The PDK used here is IHP SG13G2 with a modified .lib file: the timing, capacitance and power values were changed, while the .lef, .gds and wire RC files are unchanged. All results below are for the modified .lib, and differ from what the original PDK gives.

===== config.mk =====
export PLATFORM = ihp-sg13g2
export DESIGN_NAME = ela_mem_arb_flat
export DESIGN_NICKNAME = d
export VERILOG_FILES = /design/src/rtl/ela_mem_arb_if.sv /design/src/rtl/ela_mem_arb.sv /design/src/flat_wrapper.sv
export SDC_FILE = /design/constraint.sdc
export NUM_CORES = 1
export LEC_CHECK = 0
export BUFFER_PORTS_ARGS = -buffer_cell sg13g2_buf_4
export CORE_MARGIN = 20
export CORE_UTILIZATION = 41
export DETAILED_ROUTE_END_ITERATION = 10
export LIB_FILES = /design/modified/sg13g2_stdcell_typ_1p20V_25C.lib
export PLACE_DENSITY = 0.82
export SETUP_SLACK_MARGIN = 0.4
export SLEW_MARGIN = 20
export SYNTH_ARGS = -nofsm -noshare
export SYNTH_HDL_FRONTEND = slang
export SYNTH_SLANG_ARGS = --single-unit

===== constraint.sdc =====
create_clock -name clk -period 1.3 [get_ports clk]
set_input_delay 0.325 -clock clk [delete_from_list [all_inputs] [get_ports clk]]
set_output_delay 0.325 -clock clk [all_outputs]
set_load 0.005 [all_outputs]

===== src/rtl/ela_mem_arb_if.sv =====
// Bus bundle between the two requesters, the result-SRAM arbiter and the SRAM.
// slave: arbiter side. master: requester/SRAM side, i.e. the environment.
interface ela_mem_arb_if #(
   parameter int AW = 13,
   parameter int DW = 8
);
   logic          m0_req, m0_we, m0_last, m0_gnt, m0_rvalid;
   logic [AW-1:0] m0_addr;
   logic [DW-1:0] m0_wdata, m0_rdata;
   logic          m1_req, m1_we, m1_last, m1_gnt, m1_rvalid;
   logic [AW-1:0] m1_addr;
   logic [DW-1:0] m1_wdata, m1_rdata;
   logic          mem_ce, mem_we;
   logic [AW-1:0] mem_addr;
   logic [DW-1:0] mem_wdata, mem_rdata;

   modport slave (
      input  m0_req, m0_we, m0_addr, m0_wdata, m0_last,
      output m0_gnt, m0_rvalid, m0_rdata,
      input  m1_req, m1_we, m1_addr, m1_wdata, m1_last,
      output m1_gnt, m1_rvalid, m1_rdata,
      output mem_ce, mem_we, mem_addr, mem_wdata,
      input  mem_rdata
   );

   modport master (
      output m0_req, m0_we, m0_addr, m0_wdata, m0_last,
      input  m0_gnt, m0_rvalid, m0_rdata,
      output m1_req, m1_we, m1_addr, m1_wdata, m1_last,
      input  m1_gnt, m1_rvalid, m1_rdata,
      input  mem_ce, mem_we, mem_addr, mem_wdata,
      output mem_rdata
   );
endinterface


===== src/rtl/ela_mem_arb.sv =====
// Two-master burst arbiter for the single-port ELA result SRAM, with registered SRAM port.
// Optional ELA_ARB_FIXED_PRIO_EN: m0 wins ties and is never cut by the MAX_BURST cap.
module ela_mem_arb #(
   parameter int AW        = 13,
   parameter int DW        = 8,
   parameter int MAX_BURST = 128
) (
   input  logic      clk,
   input  logic      rst,
   ela_mem_arb_if.slave bus,
   output logic      busy
);
   localparam int CW     = $clog2(MAX_BURST + 1);
   localparam int STAGES = 1;

   typedef enum logic [1:0] {IDLE, OWN0, OWN1} state_t;

   state_t                  state, state_nx;
   logic                    rr, rr_nx;         // 0: ties go to m0
   logic [CW-1:0]           cnt, cnt_nx;
   logic [1:0]              req, we, last, gnt;
   logic [1:0][AW-1:0]      addr;
   logic [1:0][DW-1:0]      wdata;
   logic                    own, acc, o_req, x_req, cap, cap_en, tie_m1, rel;

   logic                    ce_q, we_q;
   logic [AW-1:0]           addr_q;
   logic [DW-1:0]           wdata_q;
   logic [STAGES:0]         vld_pipe, tag_pipe;

   assign req   = {bus.m1_req,   bus.m0_req};
   assign we    = {bus.m1_we,    bus.m0_we};
   assign last  = {bus.m1_last,  bus.m0_last};
   assign addr  = {bus.m1_addr,  bus.m0_addr};
   assign wdata = {bus.m1_wdata, bus.m0_wdata};

   assign own    = (state == OWN1);
   assign gnt[0] = (state == OWN0) && req[0];
   assign gnt[1] = (state == OWN1) && req[1];
   assign acc    = |gnt;
   assign o_req  = req[own];
   assign x_req  = req[~own];
   assign cap    = (cnt == CW'(MAX_BURST - 1));

`ifdef ELA_ARB_FIXED_PRIO_EN
   assign tie_m1 = 1'b0;
   assign cap_en = own;
`else
   assign tie_m1 = rr;
   assign cap_en = 1'b1;
`endif

   // owner gives up on last beat, on dropping req, or when capped with the other waiting
   assign rel = (state != IDLE) &&
                (!o_req || (acc && (last[own] || (cap && cap_en && x_req))));

   always_ff @(posedge clk or negedge rst) begin
      if (!rst) begin
         state <= IDLE;
         rr    <= 1'b0;
         cnt   <= '0;
      end else begin
         state <= state_nx;
         rr    <= rr_nx;
         cnt   <= cnt_nx;
      end
   end

   always_comb begin
      state_nx = state;
      rr_nx    = rr;
      cnt_nx   = cnt;
      case (state)
         IDLE: begin
            cnt_nx = '0;
            if (req[0] && (!req[1] || !tie_m1)) state_nx = OWN0;
            else if (req[1])                   state_nx = OWN1;
         end
         default: begin
            if (rel) begin
               state_nx = x_req ? (own ? OWN0 : OWN1) : IDLE;
               rr_nx    = ~own;
               cnt_nx   = '0;
            end else if (acc) begin
               cnt_nx = cap ? '0 : cnt + CW'(1);
            end
         end
      endcase
   end

   // SRAM port and read-return tags; tag is the owner at accept time
   always_ff @(posedge clk or negedge rst) begin
      if (!rst) begin
         ce_q     <= 1'b0;
         we_q     <= 1'b0;
         addr_q   <= '0;
         wdata_q  <= '0;
         vld_pipe <= '0;
         tag_pipe <= '0;
      end else begin
         ce_q <= acc;
         if (acc) begin
            we_q    <= we[own];
            addr_q  <= addr[own];
            wdata_q <= wdata[own];
         end
         vld_pipe <= {vld_pipe[STAGES-1:0], acc & ~we[own]};
         tag_pipe <= {tag_pipe[STAGES-1:0], own};
      end
   end

   always_comb begin
      busy          = (state != IDLE);
      bus.m0_gnt    = gnt[0];
      bus.m1_gnt    = gnt[1];
      bus.m0_rvalid = vld_pipe[STAGES] & ~tag_pipe[STAGES];
      bus.m1_rvalid = vld_pipe[STAGES] &  tag_pipe[STAGES];
      bus.m0_rdata  = bus.m0_rvalid ? bus.mem_rdata : '0;
      bus.m1_rdata  = bus.m1_rvalid ? bus.mem_rdata : '0;
   end

   assign bus.mem_ce    = ce_q;
   assign bus.mem_we    = we_q;
   assign bus.mem_addr  = addr_q;
   assign bus.mem_wdata = wdata_q;
endmodule

===== src/flat_wrapper.sv =====
// flat-port wrapper written by rule: the top's interface ports become plain ports
module ela_mem_arb_flat 
#(
   parameter int AW        = 13,
   parameter int DW        = 8,
   parameter int MAX_BURST = 128
)
  (clk, rst, busy, bus_m0_req, bus_m0_we, bus_m0_addr, bus_m0_wdata, bus_m0_last, bus_m0_gnt, bus_m0_rvalid, bus_m0_rdata, bus_m1_req, bus_m1_we, bus_m1_addr, bus_m1_wdata, bus_m1_last, bus_m1_gnt, bus_m1_rvalid, bus_m1_rdata, bus_mem_ce, bus_mem_we, bus_mem_addr, bus_mem_wdata, bus_mem_rdata);
  ela_mem_arb_if #(.AW(AW), .DW(DW)) bus_i ();
  input  logic clk;
  input  logic rst;
  output logic busy;
  input wire logic [$bits(bus_i.m0_req)-1:0] bus_m0_req;
  input wire logic [$bits(bus_i.m0_we)-1:0] bus_m0_we;
  input wire logic [$bits(bus_i.m0_addr)-1:0] bus_m0_addr;
  input wire logic [$bits(bus_i.m0_wdata)-1:0] bus_m0_wdata;
  input wire logic [$bits(bus_i.m0_last)-1:0] bus_m0_last;
  output wire logic [$bits(bus_i.m0_gnt)-1:0] bus_m0_gnt;
  output wire logic [$bits(bus_i.m0_rvalid)-1:0] bus_m0_rvalid;
  output wire logic [$bits(bus_i.m0_rdata)-1:0] bus_m0_rdata;
  input wire logic [$bits(bus_i.m1_req)-1:0] bus_m1_req;
  input wire logic [$bits(bus_i.m1_we)-1:0] bus_m1_we;
  input wire logic [$bits(bus_i.m1_addr)-1:0] bus_m1_addr;
  input wire logic [$bits(bus_i.m1_wdata)-1:0] bus_m1_wdata;
  input wire logic [$bits(bus_i.m1_last)-1:0] bus_m1_last;
  output wire logic [$bits(bus_i.m1_gnt)-1:0] bus_m1_gnt;
  output wire logic [$bits(bus_i.m1_rvalid)-1:0] bus_m1_rvalid;
  output wire logic [$bits(bus_i.m1_rdata)-1:0] bus_m1_rdata;
  output wire logic [$bits(bus_i.mem_ce)-1:0] bus_mem_ce;
  output wire logic [$bits(bus_i.mem_we)-1:0] bus_mem_we;
  output wire logic [$bits(bus_i.mem_addr)-1:0] bus_mem_addr;
  output wire logic [$bits(bus_i.mem_wdata)-1:0] bus_mem_wdata;
  input wire logic [$bits(bus_i.mem_rdata)-1:0] bus_mem_rdata;
  assign bus_i.m0_req = bus_m0_req;
  assign bus_i.m0_we = bus_m0_we;
  assign bus_i.m0_addr = bus_m0_addr;
  assign bus_i.m0_wdata = bus_m0_wdata;
  assign bus_i.m0_last = bus_m0_last;
  assign bus_m0_gnt = bus_i.m0_gnt;
  assign bus_m0_rvalid = bus_i.m0_rvalid;
  assign bus_m0_rdata = bus_i.m0_rdata;
  assign bus_i.m1_req = bus_m1_req;
  assign bus_i.m1_we = bus_m1_we;
  assign bus_i.m1_addr = bus_m1_addr;
  assign bus_i.m1_wdata = bus_m1_wdata;
  assign bus_i.m1_last = bus_m1_last;
  assign bus_m1_gnt = bus_i.m1_gnt;
  assign bus_m1_rvalid = bus_i.m1_rvalid;
  assign bus_m1_rdata = bus_i.m1_rdata;
  assign bus_mem_ce = bus_i.mem_ce;
  assign bus_mem_we = bus_i.mem_we;
  assign bus_mem_addr = bus_i.mem_addr;
  assign bus_mem_wdata = bus_i.mem_wdata;
  assign bus_i.mem_rdata = bus_mem_rdata;
  ela_mem_arb #(.AW(AW), .DW(DW), .MAX_BURST(MAX_BURST)) u_core (.clk(clk), .rst(rst), .bus(bus_i), .busy(busy));
endmodule

===== ihp-sg13g2_excerpts/config.mk =====
# Some lines of ihp-sg13g2/config.mk
# The design's config.mk overrides what is set with ?=.
export DONT_USE_CELLS += \
sg13g2_lgcp_1 \
sg13g2_sighold \
sg13g2_slgcp_1 \
sg13g2_dfrbp_2
export IO_PLACER_V ?= Metal2
export IO_PLACER_H ?= Metal3
export CORE_MARGIN ?= 17.5
export PLACE_DENSITY ?= 0.65
export MIN_ROUTING_LAYER    ?= Metal2
export MAX_ROUTING_LAYER    ?= Metal5

===== ihp-sg13g2_excerpts/tech.lef =====
# Some lines of ihp-sg13g2/lef/sg13g2_tech.lef
LAYER Metal2
  TYPE ROUTING ;
  DIRECTION VERTICAL ;
  PITCH 0.48 ;
  WIDTH 0.20 ;
END Metal2
LAYER Metal3
  TYPE ROUTING ;
  DIRECTION HORIZONTAL ;
  PITCH 0.42 ;
  WIDTH 0.20 ;
END Metal3
LAYER Metal4
  TYPE ROUTING ;
  DIRECTION VERTICAL ;
  PITCH 0.48 ;
  WIDTH 0.20 ;
END Metal4
LAYER Metal5
  TYPE ROUTING ;
  DIRECTION HORIZONTAL ;
  PITCH 0.42 ;
  WIDTH 0.20 ;
END Metal5
# Some lines of ihp-sg13g2/lef/sg13g2_stdcell.lef
SITE CoreSite
  CLASS CORE ;
  SIZE 0.48 BY 3.78 ;
END CoreSite

===== ihp-sg13g2_excerpts/setRC.tcl =====
# Some lines of ihp-sg13g2/setRC.tcl
# kohm/um and pF/um, for estimates until the routed wires are extracted.
set_layer_rc -layer Metal2 -resistance 2.53519E-03 -capacitance 1.69121E-04
set_layer_rc -layer Metal3 -resistance 1.54329E-03 -capacitance 1.82832E-04
set_layer_rc -layer Metal4 -resistance 6.31424E-04 -capacitance 1.66454E-04
set_layer_rc -layer Metal5 -resistance 6.84051E-04 -capacitance 8.57431E-05
set_wire_rc -signal -resistance 2.07259E-03 -capacitance 1.73072E-04
set_wire_rc -clock -resistance 2.48603E-03 -capacitance 1.44812E-04

===== ihp-sg13g2_excerpts/modified/cells.lib =====
/* Modified .lib (not the original IHP SG13G2 values) */
/* An excerpt, not the whole library; the values are the modified ones that the flow read. Cells:
   for some kinds of gate, the type with the most instances after synthesis of the first run. Some
   cells of the worst setup path after synthesis of the first run are included. Delay tables are
   given for some arcs of that path, cut to the rows and columns near its slews and loads. Where
   several tables fit an arc's edges, the slowest sets its delay; tables that set no delay on this
   path are left out. Further tables are examples, with their first few index points only. Other
   cells, attributes and tables are omitted. */
/* /design/modified/sg13g2_stdcell_typ_1p20V_25C.lib (modified) */
library (sg13g2_stdcell_typ_1p20V_25C) {
  delay_model : table_lookup;
  capacitive_load_unit (1,pf);
  leakage_power_unit : "1pW";
  time_unit : "1ns";
  voltage_unit : "1V";
  nom_voltage : 1.2;
  power_lut_template (POWER_7x7ds1) {
    variable_1 : input_transition_time;
    variable_2 : total_output_net_capacitance;
  }
  lu_table_template (TIMING_DELAY_7x7ds1) {
    variable_1 : input_net_transition;
    variable_2 : total_output_net_capacitance;
  }
  power_lut_template (passive_POWER_7x1ds1) {
    variable_1 : input_transition_time;
  }
  cell (sg13g2_a21oi_1) {
    area : 9.072;
    cell_leakage_power : 67.5414;
    pin (Y) {
      direction : "output";
      function : "!((A1*A2)+B1)";
      timing () {
        related_pin : "A1";
        timing_sense : negative_unate;
        timing_type : combinational;
        cell_rise (TIMING_DELAY_7x7ds1) {
          index_1 ("0.0186, 0.0966");
          index_2 ("0.001, 0.0234, 0.039");
          values ( \
            "0.0394046, 0.150111, 0.225738", \
            "0.0610242, 0.177376, 0.25336" \
          );
        }
      }
    }
    pin (A1) {
      direction : "input";
      capacitance : 0.00331531;
      rise_capacitance : 0.00328451;
      fall_capacitance : 0.00334611;
    }
    pin (A2) {
      direction : "input";
      capacitance : 0.00335444;
      rise_capacitance : 0.0034054;
      fall_capacitance : 0.00330348;
    }
    pin (B1) {
      direction : "input";
      capacitance : 0.00316612;
      rise_capacitance : 0.00324368;
      fall_capacitance : 0.00308857;
    }
  }
  cell (sg13g2_and2_1) {
    area : 9.072;
    cell_leakage_power : 116.969;
    pin (X) {
      direction : "output";
      function : "(A*B)";
      timing () {
        related_pin : "A";
        timing_sense : positive_unate;
        timing_type : combinational;
        cell_rise (TIMING_DELAY_7x7ds1) {
          index_1 ("0.0186, 0.0966, 0.174");
          index_2 ("0.001, 0.0234, 0.039");
          values ( \
            "0.0596677, 0.121574, 0.160907", \
            "0.0886385, 0.151421, 0.190685", \
            "0.10765, 0.171176, 0.210643" \
          );
        }
      }
      internal_power () {
        related_pin : "B";
        rise_power (POWER_7x7ds1) {
          index_1 ("0.0186, 0.0966, 0.174");
          index_2 ("0.001, 0.0234");
          values ( \
            "0.0102507, 0.0107787", \
            "0.0099273, 0.0103999", \
            "0.00986838, 0.0102623" \
          );
        }
      }
    }
    pin (A) {
      direction : "input";
      capacitance : 0.00223745;
      rise_capacitance : 0.00223905;
      fall_capacitance : 0.00223585;
    }
    pin (B) {
      direction : "input";
      capacitance : 0.00223179;
      rise_capacitance : 0.00227876;
      fall_capacitance : 0.00218481;
    }
  }
  cell (sg13g2_buf_2) {
    area : 9.072;
    cell_leakage_power : 88.957;
    pin (X) {
      direction : "output";
      function : "A";
      timing () {
        related_pin : "A";
        timing_sense : positive_unate;
        timing_type : combinational;
        cell_rise (TIMING_DELAY_7x7ds1) {
          index_1 ("0.0186, 0.0966, 0.174, 0.3294");
          index_2 ("0.001, 0.0468, 0.078, 0.1296");
          values ( \
            "0.0599931, 0.135036, 0.181865, 0.258852", \
            "0.100054, 0.176254, 0.223031, 0.299965", \
            "0.125974, 0.203759, 0.250608, 0.327637", \
            "0.163487, 0.245797, 0.291883, 0.368464" \
          );
        }
      }
    }
    pin (A) {
      direction : "input";
      capacitance : 0.0024621;
      rise_capacitance : 0.00250322;
      fall_capacitance : 0.00242099;
    }
  }
  cell (sg13g2_dfrbpq_1) {
    area : 48.9888;
    cell_leakage_power : 469.675;
    pin (Q) {
      direction : "output";
      function : "IQ";
      timing () {
        related_pin : "CLK";
        timing_sense : non_unate;
        timing_type : rising_edge;
        cell_rise (TIMING_DELAY_7x7ds1) {
          index_1 ("0.0186, 0.0966");
          index_2 ("0.001, 0.0234, 0.039");
          values ( \
            "0.104729, 0.148443, 0.177464", \
            "0.129902, 0.174, 0.2031" \
          );
        }
      }
    }
    pin (CLK) {
      direction : "input";
      capacitance : 0.00340671;
      rise_capacitance : 0.0036523;
      fall_capacitance : 0.00312018;
      internal_power () {
        rise_power (passive_POWER_7x1ds1) {
          index_1 ("0.0186, 0.0966, 0.174");
          values ( \
            "0.0195528, 0.0188691, 0.0189158" \
          );
        }
      }
    }
    pin (D) {
      direction : "input";
      capacitance : 0.00174613;
      rise_capacitance : 0.00173372;
      fall_capacitance : 0.00175856;
    }
    pin (RESET_B) {
      direction : "input";
      capacitance : 0.00625659;
      rise_capacitance : 0.00626881;
      fall_capacitance : 0.00624641;
    }
    ff (IQ,IQN) {
      clear : "RESET_B'";
      clocked_on : "CLK";
      next_state : "D";
    }
  }
  cell (sg13g2_inv_1) {
    area : 5.4432;
    cell_leakage_power : 32.1316;
    pin (Y) {
      direction : "output";
      function : "!(A)";
      timing () {
        related_pin : "A";
        timing_sense : negative_unate;
        timing_type : combinational;
        cell_rise (TIMING_DELAY_7x7ds1) {
          index_1 ("0.0186, 0.0966");
          index_2 ("0.001, 0.0234, 0.039");
          values ( \
            "0.0137783, 0.0568809, 0.0858518", \
            "0.0266884, 0.0853439, 0.115469" \
          );
        }
      }
    }
    pin (A) {
      direction : "input";
      capacitance : 0.00341227;
      rise_capacitance : 0.00347385;
      fall_capacitance : 0.00335069;
    }
  }
  cell (sg13g2_mux2_1) {
    area : 18.144;
    cell_leakage_power : 199.535;
    pin (X) {
      direction : "output";
      function : "(!S*A0)+(S*A1)";
      timing () {
        related_pin : "S";
        timing_sense : negative_unate;
        timing_type : combinational;
        when : "(A0 * !A1)";
        cell_fall (TIMING_DELAY_7x7ds1) {
          index_1 ("0.0186, 0.0966, 0.174");
          index_2 ("0.001, 0.0234");
          values ( \
            "0.152468, 0.225152", \
            "0.189191, 0.261797", \
            "0.212593, 0.285068" \
          );
        }
      }
      internal_power () {
        related_pin : "S";
        rise_power (POWER_7x7ds1) {
          index_1 ("0.0186, 0.0966");
          index_2 ("0.001, 0.0234, 0.039");
          values ( \
            "0.0102568, 0.0106868, 0.0107179", \
            "0.0101535, 0.0105618, 0.0106278" \
          );
        }
      }
    }
    pin (A0) {
      direction : "input";
      capacitance : 0.00378155;
      rise_capacitance : 0.00383929;
      fall_capacitance : 0.00372379;
    }
    pin (A1) {
      direction : "input";
      capacitance : 0.00392307;
      rise_capacitance : 0.00398058;
      fall_capacitance : 0.00386556;
    }
    pin (S) {
      direction : "input";
      capacitance : 0.00686842;
      rise_capacitance : 0.00693136;
      fall_capacitance : 0.00680548;
    }
  }
  cell (sg13g2_nand2_1) {
    area : 7.2576;
    pin (Y) {
      direction : "output";
      function : "!(A*B)";
      timing () {
        related_pin : "B";
        timing_sense : negative_unate;
        timing_type : combinational;
        cell_rise (TIMING_DELAY_7x7ds1) {
          index_1 ("0.0186, 0.0966, 0.174");
          index_2 ("0.001, 0.0234");
          values ( \
            "0.024096, 0.0821157", \
            "0.0475353, 0.12146", \
            "0.0600035, 0.152971" \
          );
        }
      }
    }
    pin (A) {
      direction : "input";
      capacitance : 0.0034054;
      rise_capacitance : 0.00345462;
      fall_capacitance : 0.00335618;
    }
    pin (B) {
      direction : "input";
      capacitance : 0.00351418;
      rise_capacitance : 0.00365332;
      fall_capacitance : 0.00337504;
    }
  }
  cell (sg13g2_nand3b_1) {
    area : 12.7008;
    cell_leakage_power : 100.893;
    pin (Y) {
      direction : "output";
      function : "!(!A_N*B*C)";
      timing () {
        related_pin : "C";
        timing_sense : negative_unate;
        timing_type : combinational;
        cell_fall (TIMING_DELAY_7x7ds1) {
          index_1 ("0.0186, 0.0966");
          index_2 ("0.001, 0.0234, 0.039");
          values ( \
            "0.0548136, 0.178643, 0.263469", \
            "0.0775517, 0.206525, 0.291806" \
          );
        }
      }
    }
    pin (A_N) {
      direction : "input";
      capacitance : 0.00262262;
      rise_capacitance : 0.00265797;
      fall_capacitance : 0.00258726;
    }
    pin (B) {
      direction : "input";
      capacitance : 0.00350825;
      rise_capacitance : 0.00363297;
      fall_capacitance : 0.00338351;
    }
    pin (C) {
      direction : "input";
      capacitance : 0.00352801;
      rise_capacitance : 0.00367116;
      fall_capacitance : 0.00338487;
    }
  }
  cell (sg13g2_nor2_1) {
    area : 7.2576;
    cell_leakage_power : 41.4618;
    pin (Y) {
      direction : "output";
      function : "!(A+B)";
      timing () {
        related_pin : "A";
        timing_sense : negative_unate;
        timing_type : combinational;
        cell_rise (TIMING_DELAY_7x7ds1) {
          index_1 ("0.0186, 0.0966");
          index_2 ("0.001, 0.0234, 0.039");
          values ( \
            "0.0377531, 0.155625, 0.236426", \
            "0.0590495, 0.183636, 0.264709" \
          );
        }
      }
    }
    pin (A) {
      direction : "input";
      capacitance : 0.00370963;
      rise_capacitance : 0.00367486;
      fall_capacitance : 0.0037444;
    }
    pin (B) {
      direction : "input";
      capacitance : 0.00356125;
      rise_capacitance : 0.00365118;
      fall_capacitance : 0.00347131;
    }
  }
  cell (sg13g2_o21ai_1) {
    area : 9.072;
    cell_leakage_power : 58.2544;
    pin (Y) {
      direction : "output";
      function : "!((A1+A2)*B1)";
      timing () {
        related_pin : "A1";
        timing_sense : negative_unate;
        timing_type : combinational;
        cell_rise (TIMING_DELAY_7x7ds1) {
          index_1 ("0.0186, 0.0966, 0.174");
          index_2 ("0.001, 0.0234, 0.039");
          values ( \
            "0.0741941, 0.248226, 0.367392", \
            "0.105837, 0.284196, 0.403676", \
            "0.126411, 0.314979, 0.434897" \
          );
        }
      }
    }
    pin (A1) {
      direction : "input";
      capacitance : 0.00431558;
      rise_capacitance : 0.00443415;
      fall_capacitance : 0.00419702;
    }
    pin (A2) {
      direction : "input";
      capacitance : 0.00427597;
      rise_capacitance : 0.00451525;
      fall_capacitance : 0.00403668;
    }
    pin (B1) {
      direction : "input";
      capacitance : 0.00410833;
      rise_capacitance : 0.00422351;
      fall_capacitance : 0.00399314;
    }
  }
  cell (sg13g2_or2_1) {
    area : 9.072;
    cell_leakage_power : 60.8944;
    pin (X) {
      direction : "output";
      function : "(A+B)";
      timing () {
        related_pin : "A";
        timing_sense : positive_unate;
        timing_type : combinational;
        cell_rise (TIMING_DELAY_7x7ds1) {
          index_1 ("0.0186, 0.0966");
          index_2 ("0.001, 0.0234");
          values ( \
            "0.0377657, 0.0819685", \
            "0.0626654, 0.107219" \
          );
        }
      }
    }
    pin (A) {
      direction : "input";
      capacitance : 0.00249344;
      rise_capacitance : 0.00248389;
      fall_capacitance : 0.00250297;
    }
    pin (B) {
      direction : "input";
      capacitance : 0.00232009;
      rise_capacitance : 0.00237245;
      fall_capacitance : 0.00226772;
    }
  }
  cell (sg13g2_xor2_1) {
    area : 14.5152;
    cell_leakage_power : 182.969;
    pin (X) {
      direction : "output";
      function : "(A^B)";
      timing () {
        related_pin : "A";
        timing_sense : non_unate;
        timing_type : combinational;
        cell_rise (TIMING_DELAY_7x7ds1) {
          index_1 ("0.0186, 0.0966, 0.174");
          index_2 ("0.001, 0.0234, 0.039");
          values ( \
            "0.046981, 0.152534, 0.224826", \
            "0.0698717, 0.179014, 0.251542", \
            "0.08388, 0.201304, 0.274439" \
          );
        }
      }
    }
    pin (A) {
      direction : "input";
      capacitance : 0.00683687;
      rise_capacitance : 0.00691824;
      fall_capacitance : 0.00675549;
    }
    pin (B) {
      direction : "input";
      capacitance : 0.00611138;
      rise_capacitance : 0.00620796;
      fall_capacitance : 0.0060148;
    }
  }
}

Results with the modified .lib:
# Use of the excerpt's cells after synthesis of the first run
synth_cells_by_type:
  columns: ["cell", "count", "area_um2"]
  rows:
  - ["mux2_1", 44, 798.3]
  - ["dfrbpq_1", 38, 1861.6]
  - ["and2_1", 20, 181.4]
  - ["nor2_1", 10, 72.6]
  - ["inv_1", 8, 43.5]
  - ["xor2_1", 5, 72.6]
  - ["nand3b_1", 4, 50.8]
  - ["a21oi_1", 4, 36.3]
  - ["buf_2", 4, 36.3]
  - ["nand2_1", 4, 29.0]
  - ["o21ai_1", 2, 18.1]
  - ["or2_1", 1, 9.1]
  - ["other types (13)", 22, 259.3]
  - ["total", 166, 3469.0]

# Cell delays on the worst setup path before layout of the first run
# Ideal clock, no wire load.
synth_path_start:
  path_kind: "input to register"
  input_arrival_ns: 0.3250
synth_path_arcs:
  columns: ["cell", "pins", "edge_in_out", "input_slew_ns", "fanout", "output_load_pF", "cell_delay_ns"]
  rows:
  - ["nand3b_1", "C->Y", "rise->fall", 0.0000, 4, 0.0133, 0.1166]
  - ["nand2_1", "B->Y", "fall->rise", 0.1241, 1, 0.0025, 0.0574]
  - ["buf_2", "A->X", "rise->rise", 0.0404, 8, 0.0412, 0.1373]
  - ["buf_2", "A->X", "rise->rise", 0.0999, 10, 0.0598, 0.1969]
  - ["mux2_1", "S->X", "rise->fall", 0.1398, 1, 0.0018, 0.2047]
synth_path_end:
  arrival_time_ns: 1.0380
  t_required_ns: 1.2174
  setup_slack_ns: 0.1794

Results with the modified .lib:
==> flow_summary.json, run 1 <==
{
  "status": "finished, final reports clean",
  "rsz0062_at_grt": "true",
  "fp.dieH_um": 132,
  "fmax_mhz": 921,
  "worst_slew_pin_slew_ns": 0.294,
  "path_max_fanout": 8,
  "grt_pass1_wl_um": 14400,
  "p_leak_uw": 0.110,
  "antenna_found_initial": 0,
  "yosys_warnings": 1,
  "groute.usage.overall_pct": 7.77,
  "tritoncts": "built",
  "startpoint_type": "flop",
  "start_util_pct": 43.5,
  "final_area_um2": 6030,
  "cts_buffer_depth": 2,
  "powerDensity_nw_per_um2": 1410,
  "diodes": 0,
  "h-tree-depth": 3,
  "dpl_cell_area_um2": 5000,
  "critical_path_class": "reg -> out",
  "drv_fanout": 0,
  "ys_seq_area_share_pct": 53.7,
  "syn2layout_area_growth_pct": 73.8,
  "drt-total-wl_um": 10200,
  "fin_crit_sh_pct": 83.5,
  "row_count": 23,
  "drcViolationCount": 0,
  "grt_max_degree": 9,
  "root_buffer": "buf_4",
  "maxSlewHeadroom_pct": 88.3,
  "netlist_instances": 166,
  "hpwlAfterDp_um": 7190,
  "synth-seq-cells": 38,
  "overflow": 0,
  "crit_path_end_kind": "output pin",
  "die_x_um": 132,
  "syn_nets": 224,
  "cp.required_ns": 0.98,
  "io_pins": 102,
  "fin_crit_ns": 1.09,
  "place_congestion": 0.589,
  "clk_latency_ns": 0.25,
  "fin_tns_setup_ns": 0,
  "viasPerCell": 5.56,
  "grt_pass1_vias": 1830,
  "drt_iter0_markers": 87,
  "hold_viol": 0,
  "regArea_um2": 1870,
  "cap_violations": 0,
  "skew_ns": 0.00466,
  "peakVddDrop_v": 0.0145,
  "layout-drive-gt1-share_pct": 52.0,
  "synth_area_um2": 3470,
  "setup_viol": 0,
  "critPathArrivalTime_ns": 0.76,
  "final_cell_mix": "91 x buf_4, 44 x mux2_1, 33 x buf_8",
  "yosysUniqueCellTypes": 25,
  "numCtsBuffers": 9,
  "hp-class": "reg -> reg",
  "finalMaxSlewViolations": 0,
  "avgRoutedWirePerCell_um": 31.8,
  "layout_commonest_cell": "buf_4",
  "die_area_um2": 17400,
  "fill_cells": 306,
  "tap_cells": 0,
  "path_clk_slew_ns": 0.05,
  "ant_nets": 0,
  "fp.coreArea_um2": 7970,
  "vias": 1773,
  "avgSynthCellArea_um2": 20.9,
  "multi_input_area_um2": 1520,
  "drtPass1Iterations": 4,
  "finalNetCount": 372,
  "cts_sinks": 38,
  "port_buffers": 101
}
[final timing paths]
kind	to	start	slack, ns	cells after the start
max	bus_m0_rdata[3]	u_core.vld_pipe[1]	0.21	4
max in group asynchronous	u_core.state[1]	rst	0.72	2
min	u_core.vld_pipe[1]	u_core.vld_pipe[0]	0.13	0
min reg2reg	u_core.vld_pipe[1]	u_core.vld_pipe[0]	0.13	0
max reg2reg	u_core.rr	u_core.state[1]	0.25	8
min in group asynchronous	u_core.tag_pipe[0]	rst	0.25	1
[flip-flops by register name, summed over array words and instances (netlist names)]
register	flops
u_core.bus.mem_we	1
u_core.rr	1
u_core.vld_pipe	2
u_core.tag_pipe	2
u_core.cnt	8
u_core.state	2
u_core.bus.mem_ce	1
u_core.bus.mem_addr	13
u_core.bus.mem_wdata	8
[per-layer routing]
metal	GRT usage (%)	part of all wire, %	vias up	wire [um]
Metal3	11.0	39	45	3920
Metal5	0	0.12	-	12
Metal2	21.3	58	817	5910
Metal4	0.108	3.1	3	310
Metal1	-	-	908	-
[through the flow]
stage | util, % | hold WS [ns] | setup slack (ns) | total power, uW | instances
after global placement | 62.7 | 0.123 | 0.150 | 6440 | 275
after detailed placement | 62.8 | 0.124 | 0.0110 | 6490 | 276
after floorplan | - | 0.123 | 0.257 | 5490 | 166
final | 75.7 | 0.130 | 0.214 | 8490 | 319
after CTS | 73.0 | 0.137 | 0.231 | 8070 | 313
after global routing | 75.7 | 0.134 | 0.182 | 8730 | 319
[power breakdown]
group / total (uW) / switching, uW / internal, uW
logic: 3470 / 912 / 2560
registers: 4170 / 220 / 3950
clock network: 851 / 312 / 539
total: 8490 / 1440 / 7050
[synthesized netlist by cell type]
library cell	n	area share, %
a21oi_1	4	1.0
buf_2	4	1.0
inv_4	1	0.31
buf_4	2	0.84
nand3b_1	4	1.5
or2_1	1	0.26
nor2_1	10	2.1
inv_1	8	1.3
a221oi_1	2	0.84
nor2b_1	1	0.26
mux2_1	44	23
xnor2_1	2	0.84
and2_1	20	5.2
o21ai_1	2	0.52
nand3_1	4	1.0
xor2_1	5	2.1
nand2b_1	1	0.26
dfrbpq_1	38	54
a22oi_1	3	0.94
buf_1	1	0.21
a21o_1	1	0.37
nand2_1	4	0.84
nand4_1	2	0.63
buf_8	1	0.68
nor3_1	1	0.26
[area by class of cell]
| cell class | count | share of cell area, % |
|---|---|---|
| Clock buffer | 16 | 3.25 |
| Inverter | 9 | 1.11 |
| Multi-Input combinational cell | 111 | 25.2 |
| Sequential cell | 38 | 31.1 |
| Timing Repair Buffer | 145 | 39.4 |
[worst max-delay path, cell delays in order, from the launching register on]
cell and delay, ns:
dfrbpq_1 0.13, nor2b_2 0.11, buf_8 0.10, and2_1 0.09, buf_8 0.08
[cells by family after synthesis]
family          after synthesis  share of synthesized area (%)
compound gates               12                           3.71
buf+inv                      17                           4.34
simple gates                 48                           12.3
xor+xnor                      7                           2.93
mux                          44                           23.0
flops                        38                           53.7
[repair_timing]
item / CTS / global route
pin swaps: 34 / 14
hold buffers: 0 / 0
setup buffers: 21 / 6
gates resized for setup: 63 / 27
cloned: 0 / 0
endpoints found under the setup margin: 49 / 53
No activity file was read; power rests on OpenSTA's default activity.
==> run 2, diff against run 1 <==
- clock period: 1.3 -> 1 ns (I/O delays scaled with it)
Results with the modified .lib:
==> run 2 against run 1 <==
  * Non-clock buffer count is 29 higher
  * Core utilization is 5.3 points higher
  * Combinational power grew 57%
  * Clock-buffer cell count is the same
  * Register-to-register slack worse by 0.26 ns
  * Critical endpoint is now bus_m1_gnt
  * The flow now finishes with violations (negative setup slack)
  * Largest cell class unchanged
  * Design area grew 7.0%
  * Critical path type unchanged
==> flow_summary.json, run 2 (same netlist as run 1, synthesis figures left out) <==
{
  "root_buffer": "buf_4",
  "peakVddDrop_v": 0.0226,
  "violations": "negative setup slack",
  "fin_crit_sh_pct": 102,
  "ant_nets": 0,
  "swShare_pct": 17.1,
  "cts_hold_buf": 0,
  "p_switching_uw": 2080,
  "maxSlewHeadroom_pct": 91.1,
  "io_pins": 102,
  "internal_power_uw": 10100,
  "avgRoutedWirePerCell_um": 33.3,
  "cpMostUsedCell": "buf_8",
  "fin_tns_setup_ns": -0.208,
  "largest_reg_flops": 13,
  "path_clk_slew_ns": 0.05,
  "setup_viol": 23,
  "p_comb_share_pct": 44.9,
  "cp_slowest_cell": "dfrbpq_2",
  "vias": 1953,
  "drt-total-wl_um": 11600,
  "hold_viol": 0,
  "worst_slew_pin_slew_ns": 0.224,
  "cap_violations": 0,
  "power.total_uw": 12100,
  "p_leak_uw": 0.104,
  "tritoncts": "built",
  "grt_pass1_wl_um": 14900,
  "power_frac_seq_pct": 46.0,
  "cp.required_ns": 0.75,
  "crit_chain": "buf_8, nand3b_1, buf_2, inv_2, buf_8",
  "row_count": 23,
  "overflow": 0,
  "fp.coreArea_um2": 7970,
  "antenna_found_initial": 0,
  "p_clk_share_pct": 9.1,
  "path_max_fanout": 3,
  "grt_max_degree": 9,
  "start_util_pct": 43.5,
  "status": "complete, but fails checks",
  "die_area_um2": 17400,
  "fmax_mhz": 978,
  "regArea_um2": 1910,
  "layout_setup_ws_ns": -0.0223,
  "powerDensity_nw_per_um2": 1880,
  "die_x_um": 132,
  "startpoint_type": "flop",
  "drcViolationCount": 0,
  "layout_commonest_cell": "buf_4",
  "grt_pass1_vias": 1884,
  "drtPass1Iterations": 4,
  "clk_latency_ns": 0.24,
  "diodes": 0,
  "drt_iter0_markers": 107,
  "slowest_delay_ns": 0.13,
  "post-place-ws_ns": -0.0750,
  "fin_crit_ns": 1.02,
  "layout-drive-gt1-share_pct": 52.3,
  "viasPerCell": 5.61,
  "h-tree-depth": 3,
  "tap_cells": 0,
  "finalMaxSlewViolations": 0,
  "rsz0062_at_grt": "true",
  "drv_fanout": 0,
  "port_buffers": 101,
  "fp.dieH_um": 132,
  "groute.usage.overall_pct": 7.97,
  "cts_buffer_depth": 2,
  "critical_path_class": "reg -> out",
  "syn2layout_area_growth_pct": 86.1,
  "numCtsBuffers": 9,
  "hpwlAfterDp_um": 7110,
  "skew_ns": 0.00457,
  "crit_path_end_kind": "output pin",
  "fill_cells": 264,
  "place_congestion": 0.596,
  "multi_input_area_um2": 1510,
  "cts_sinks": 38,
  "hp-class": "reg -> reg",
  "final_cell_mix": "71 x buf_4, 55 x buf_1, 55 x buf_8",
  "critPathArrivalTime_ns": 0.77,
  "finalNetCount": 401
}
==> run 2: changes by cell type in the layout (fill, tap and decap cells not counted), sizes merged <==
| cell | previous run | this run |
|---|---|---|
| buf | 161 | 190 |
==> run 2: cell type report <==
type | count | share of cell area, %
sequential | 38 | 29.6
timing repair buffer | 174 | 42.7
multi-input combinational | 111 | 23.4
clock buffer | 16 | 3.04
inverter | 9 | 1.24
==> run 2: timing repair <==
action                     CTS  global route
resized for setup           86            32
setup buffers               31            11
pin swaps                   16            17
setup endpoints to repair   79            79
==> run 2: metrics by stage <==
step	hold slack, ns	cells	area, um2	util (%)
2_1_floorplan	0.123	166	3590	-
3_3_place_gp	0.123	290	5180	65.0
3_5_place_dp	0.123	290	5180	65.0
4_1_cts	0.129	337	6210	77.9
5_1_grt	0.139	348	6460	81.0
6_report	0.133	348	6460	81.0
==> run 2: final timing paths <==
path | slack, ns | cells past startpoint | from | to
min in group asynchronous | 0.32 | 2 | rst | u_core.bus.mem_wdata[4]
min reg2reg | 0.13 | 0 | u_core.tag_pipe[0] | u_core.tag_pipe[1]
max reg2reg | -0.01 | 8 | u_core.state[0] | u_core.bus.mem_wdata[5]
min | 0.13 | 0 | u_core.tag_pipe[0] | u_core.tag_pipe[1]
max in group asynchronous | 0.54 | 2 | rst | u_core.bus.mem_wdata[3]
max | -0.02 | 5 | u_core.state[0] | bus_m1_gnt
==> run 2: worst max-delay path, delay by kind of cell, from the launching register on <==
kind	cells	cell delay, ns
flops	1	0.13
buf+inv	4	0.30
simple gates	1	0.12
==> run 2: metal layers <==
metal	share of wire [%]	GRT usage, %	up-vias	routed length (um)
Metal3	39	11.4	46	4520
Metal2	59	21.8	945	6840
Metal1	-	-	962	-
Metal4	2.0	0	0	237
Metal5	0	0	-	0
==> run 2: power groups by stage <==
stage,combinational [uW],sequential [uW],clock [uW]
final,5450,5580,1110
after global routing,5660,5620,1180
after CTS,4880,5510,1100
after detailed placement,3300,5410,0
after global placement,3260,5400,0
after floorplan,1810,5380,0
==> run 3, diff against run 2 <==
- ABC_AREA: unset -> 1
- PLACE_DENSITY: 0.82 -> 0.81
Results with the modified .lib:
==> run 3 against run 2 <==
  * The flow still finishes with violations (negative setup slack)
  * Via count grew 35%
  * Clock skew up 0.0084 ns
  * Design area increased by 9.9%
  * Sequential power decreased by 1%
  * Clock-buffer cell count is the same
  * Total power is 11% higher
  * Cell count is 26% higher
  * Register-to-register slack got worse by 0.09 ns
  * Synthesized area increased by 1.2%
  * First-iteration DRC count grew 70%
  * Clock power increased by 5%
  * Sequential share of layout area down 2.7 points
==> flow_summary.json, run 3 <==
{
  "status": "complete, but fails checks",
  "violations": "negative setup slack",
  "setup_viol": 24,
  "hold_viol": 0,
  "syn2layout_area_growth_pct": 102,
  "hp-class": "reg -> reg",
  "synth_area_leaders": "dfrbpq_1 53%, nand2_1 13%, a21o_1 7.6%, a21oi_1 6.7%, nor2_1 5.8%",
  "drcViolationCount": 0,
  "diodes": 0,
  "viasPerCell": 6.00,
  "yosysTopAreaCellShare_pct": 53.1,
  "grt_pass1_vias": 2466,
  "io_pins": 102,
  "drv_fanout": 0,
  "path_max_fanout": 6,
  "skew_ns": 0.0130,
  "tritoncts": "built",
  "grt_max_degree": 9,
  "fp.dieH_um": 133,
  "port_buffers": 101,
  "cp.required_ns": 1.17,
  "avgRoutedWirePerCell_um": 33.6,
  "whs_ns": 0.144,
  "yosysUniqueCellTypes": 21,
  "yosys_warnings": 1,
  "synth-seq-cells": 38,
  "largest_reg_flops": 13,
  "avgSynthCellArea_um2": 14.8,
  "critPathArrivalTime_ns": 1.27,
  "synth_area_um2": 3510,
  "drtPass1Iterations": 4,
  "root_buffer": "buf_4",
  "critical_path_class": "reg -> reg",
  "maxSlewHeadroom_pct": 93.2,
  "layout_commonest_cell": "buf_4",
  "ant_nets": 0,
  "numCtsBuffers": 9,
  "hpwlAfterDp_um": 7940,
  "grt_pass1_wl_um": 18500,
  "powerDensity_nw_per_um2": 1890,
  "drt-total-wl_um": 14800,
  "syn_nets": 295,
  "row_count": 23,
  "layout-drive-gt1-share_pct": 59.3,
  "fin_crit_sh_pct": 110,
  "antenna_found_initial": 0,
  "drt_iter0_markers": 182,
  "synth_top_cell_by_area": "dfrbpq_1",
  "final_cell_mix": "75 x buf_4, 58 x buf_8, 57 x buf_1",
  "cap_violations": 0,
  "die_x_um": 133,
  "start_util_pct": 43.8,
  "clk_latency_ns": 0.25,
  "place_congestion": 0.584,
  "yosys-top-cells-count": "64 x nand2_1, 38 x dfrbpq_1, 28 x nor2_1, 26 x a21oi_1",
  "tap_cells": 0,
  "cts_buffer_depth": 2,
  "post-place-ws_ns": -0.0614,
  "path_clk_slew_ns": 0.06,
  "cts_sinks": 38,
  "groute.usage.overall_pct": 9.71,
  "fin_crit_ns": 1.10,
  "overflow": 0,
  "worst_slew_pin_slew_ns": 0.171,
  "startpoint_type": "flop",
  "fp.coreArea_um2": 8010,
  "rsz0062_at_grt": "true",
  "yosysMostFrequentCell": "nand2_1",
  "die_area_um2": 17600,
  "layout_setup_ws_ns": -0.103,
  "synth-main-ff-cell": "dfrbpq_1",
  "cts_hold_buf": 0,
  "netlist_instances": 237,
  "peakVddDrop_v": 0.0178,
  "finalNetCount": 493,
  "ys_seq_area_share_pct": 53.1,
  "crit_path_end_kind": "flop",
  "vias": 2640,
  "fmax_mhz": 907,
  "h-tree-depth": 3,
  "p_leak_uw": 0.0899,
  "finalMaxSlewViolations": 0
}
run 3: cells by family after synthesis:
| family | count (synthesis) | synth area share (%) |
|---|---|---|
| AOI/OAI and AO/OA | 49 | 15.0 |
| DFF | 38 | 53.1 |
| buffers and inverters | 31 | 5.53 |
| and+or+nand+nor | 119 | 26.4 |
run 3: metal layers:
metal	global-route usage [%]	routed length [um]	vias to the layer above
Metal1	-	-	1188
Metal4	0.511	1280	2
Metal2	27.1	8240	1285
Metal5	0	13	-
Metal3	13.1	5250	165
run 3: path summary, 6_finish.rpt:
| check | start | depth (start not counted) | endpoint | slack (ns) |
|---|---|---|---|---|
| max | u_core.state[0] | 10 | u_core.cnt[3] | -0.10 |
| min | u_core.tag_pipe[0] | 0 | u_core.tag_pipe[1] | 0.14 |
| max reg2reg | u_core.state[0] | 10 | u_core.cnt[3] | -0.10 |
| min reg2reg | u_core.tag_pipe[0] | 0 | u_core.tag_pipe[1] | 0.14 |
| max in group asynchronous | rst | 2 | u_core.cnt[2] | 0.58 |
| min in group asynchronous | rst | 1 | u_core.bus.mem_addr[0] | 0.18 |
run 3: cell type report:
class / count / area (um2)
clock buffers: 16 / 196
fillers: 214 / 920
inverters: 22 / 140
multi-input cells: 168 / 1760
flip-flops and latches: 38 / 1910
repair buffers: 196 / 3090
run 3: worst max-delay path: stages (launching register included):
cell	delay, ns
dfrbpq_2	0.14
buf_8	0.08
nor2_2	0.10
nand2_2	0.10
inv_2	0.05
nor2_2	0.05
buf_2	0.09
buf_8	0.11
nor2_1	0.15
nor2_1	0.09
nor3_2	0.08
run 3: timing repair:
item                       4_1_cts  5_1_grt
hold endpoints to repair         0        0
setup buffers                   53       11
resized for setup              159       50
setup endpoints to repair       79       80
pin swaps                       13       10
run 3: metrics by stage:
stage	setup TNS (ns)	cells	area (um2)	utilization [%]	total power [uW]
floorplan	0	237	3520	-	6670
global placement	0	360	5170	64.6	8300
detailed placement	-0.119	360	5170	64.6	8400
CTS	0	429	6680	83.3	12200
global route	-3.24	440	7090	88.5	13800
finish	-1.02	440	7090	88.5	13400
run 3: power by group:
part / switching, uW / internal, uW
Clock: 464 / 702
Combinational: 2070 / 4690
Sequential: 313 / 5200
Total: 2850 / 10600
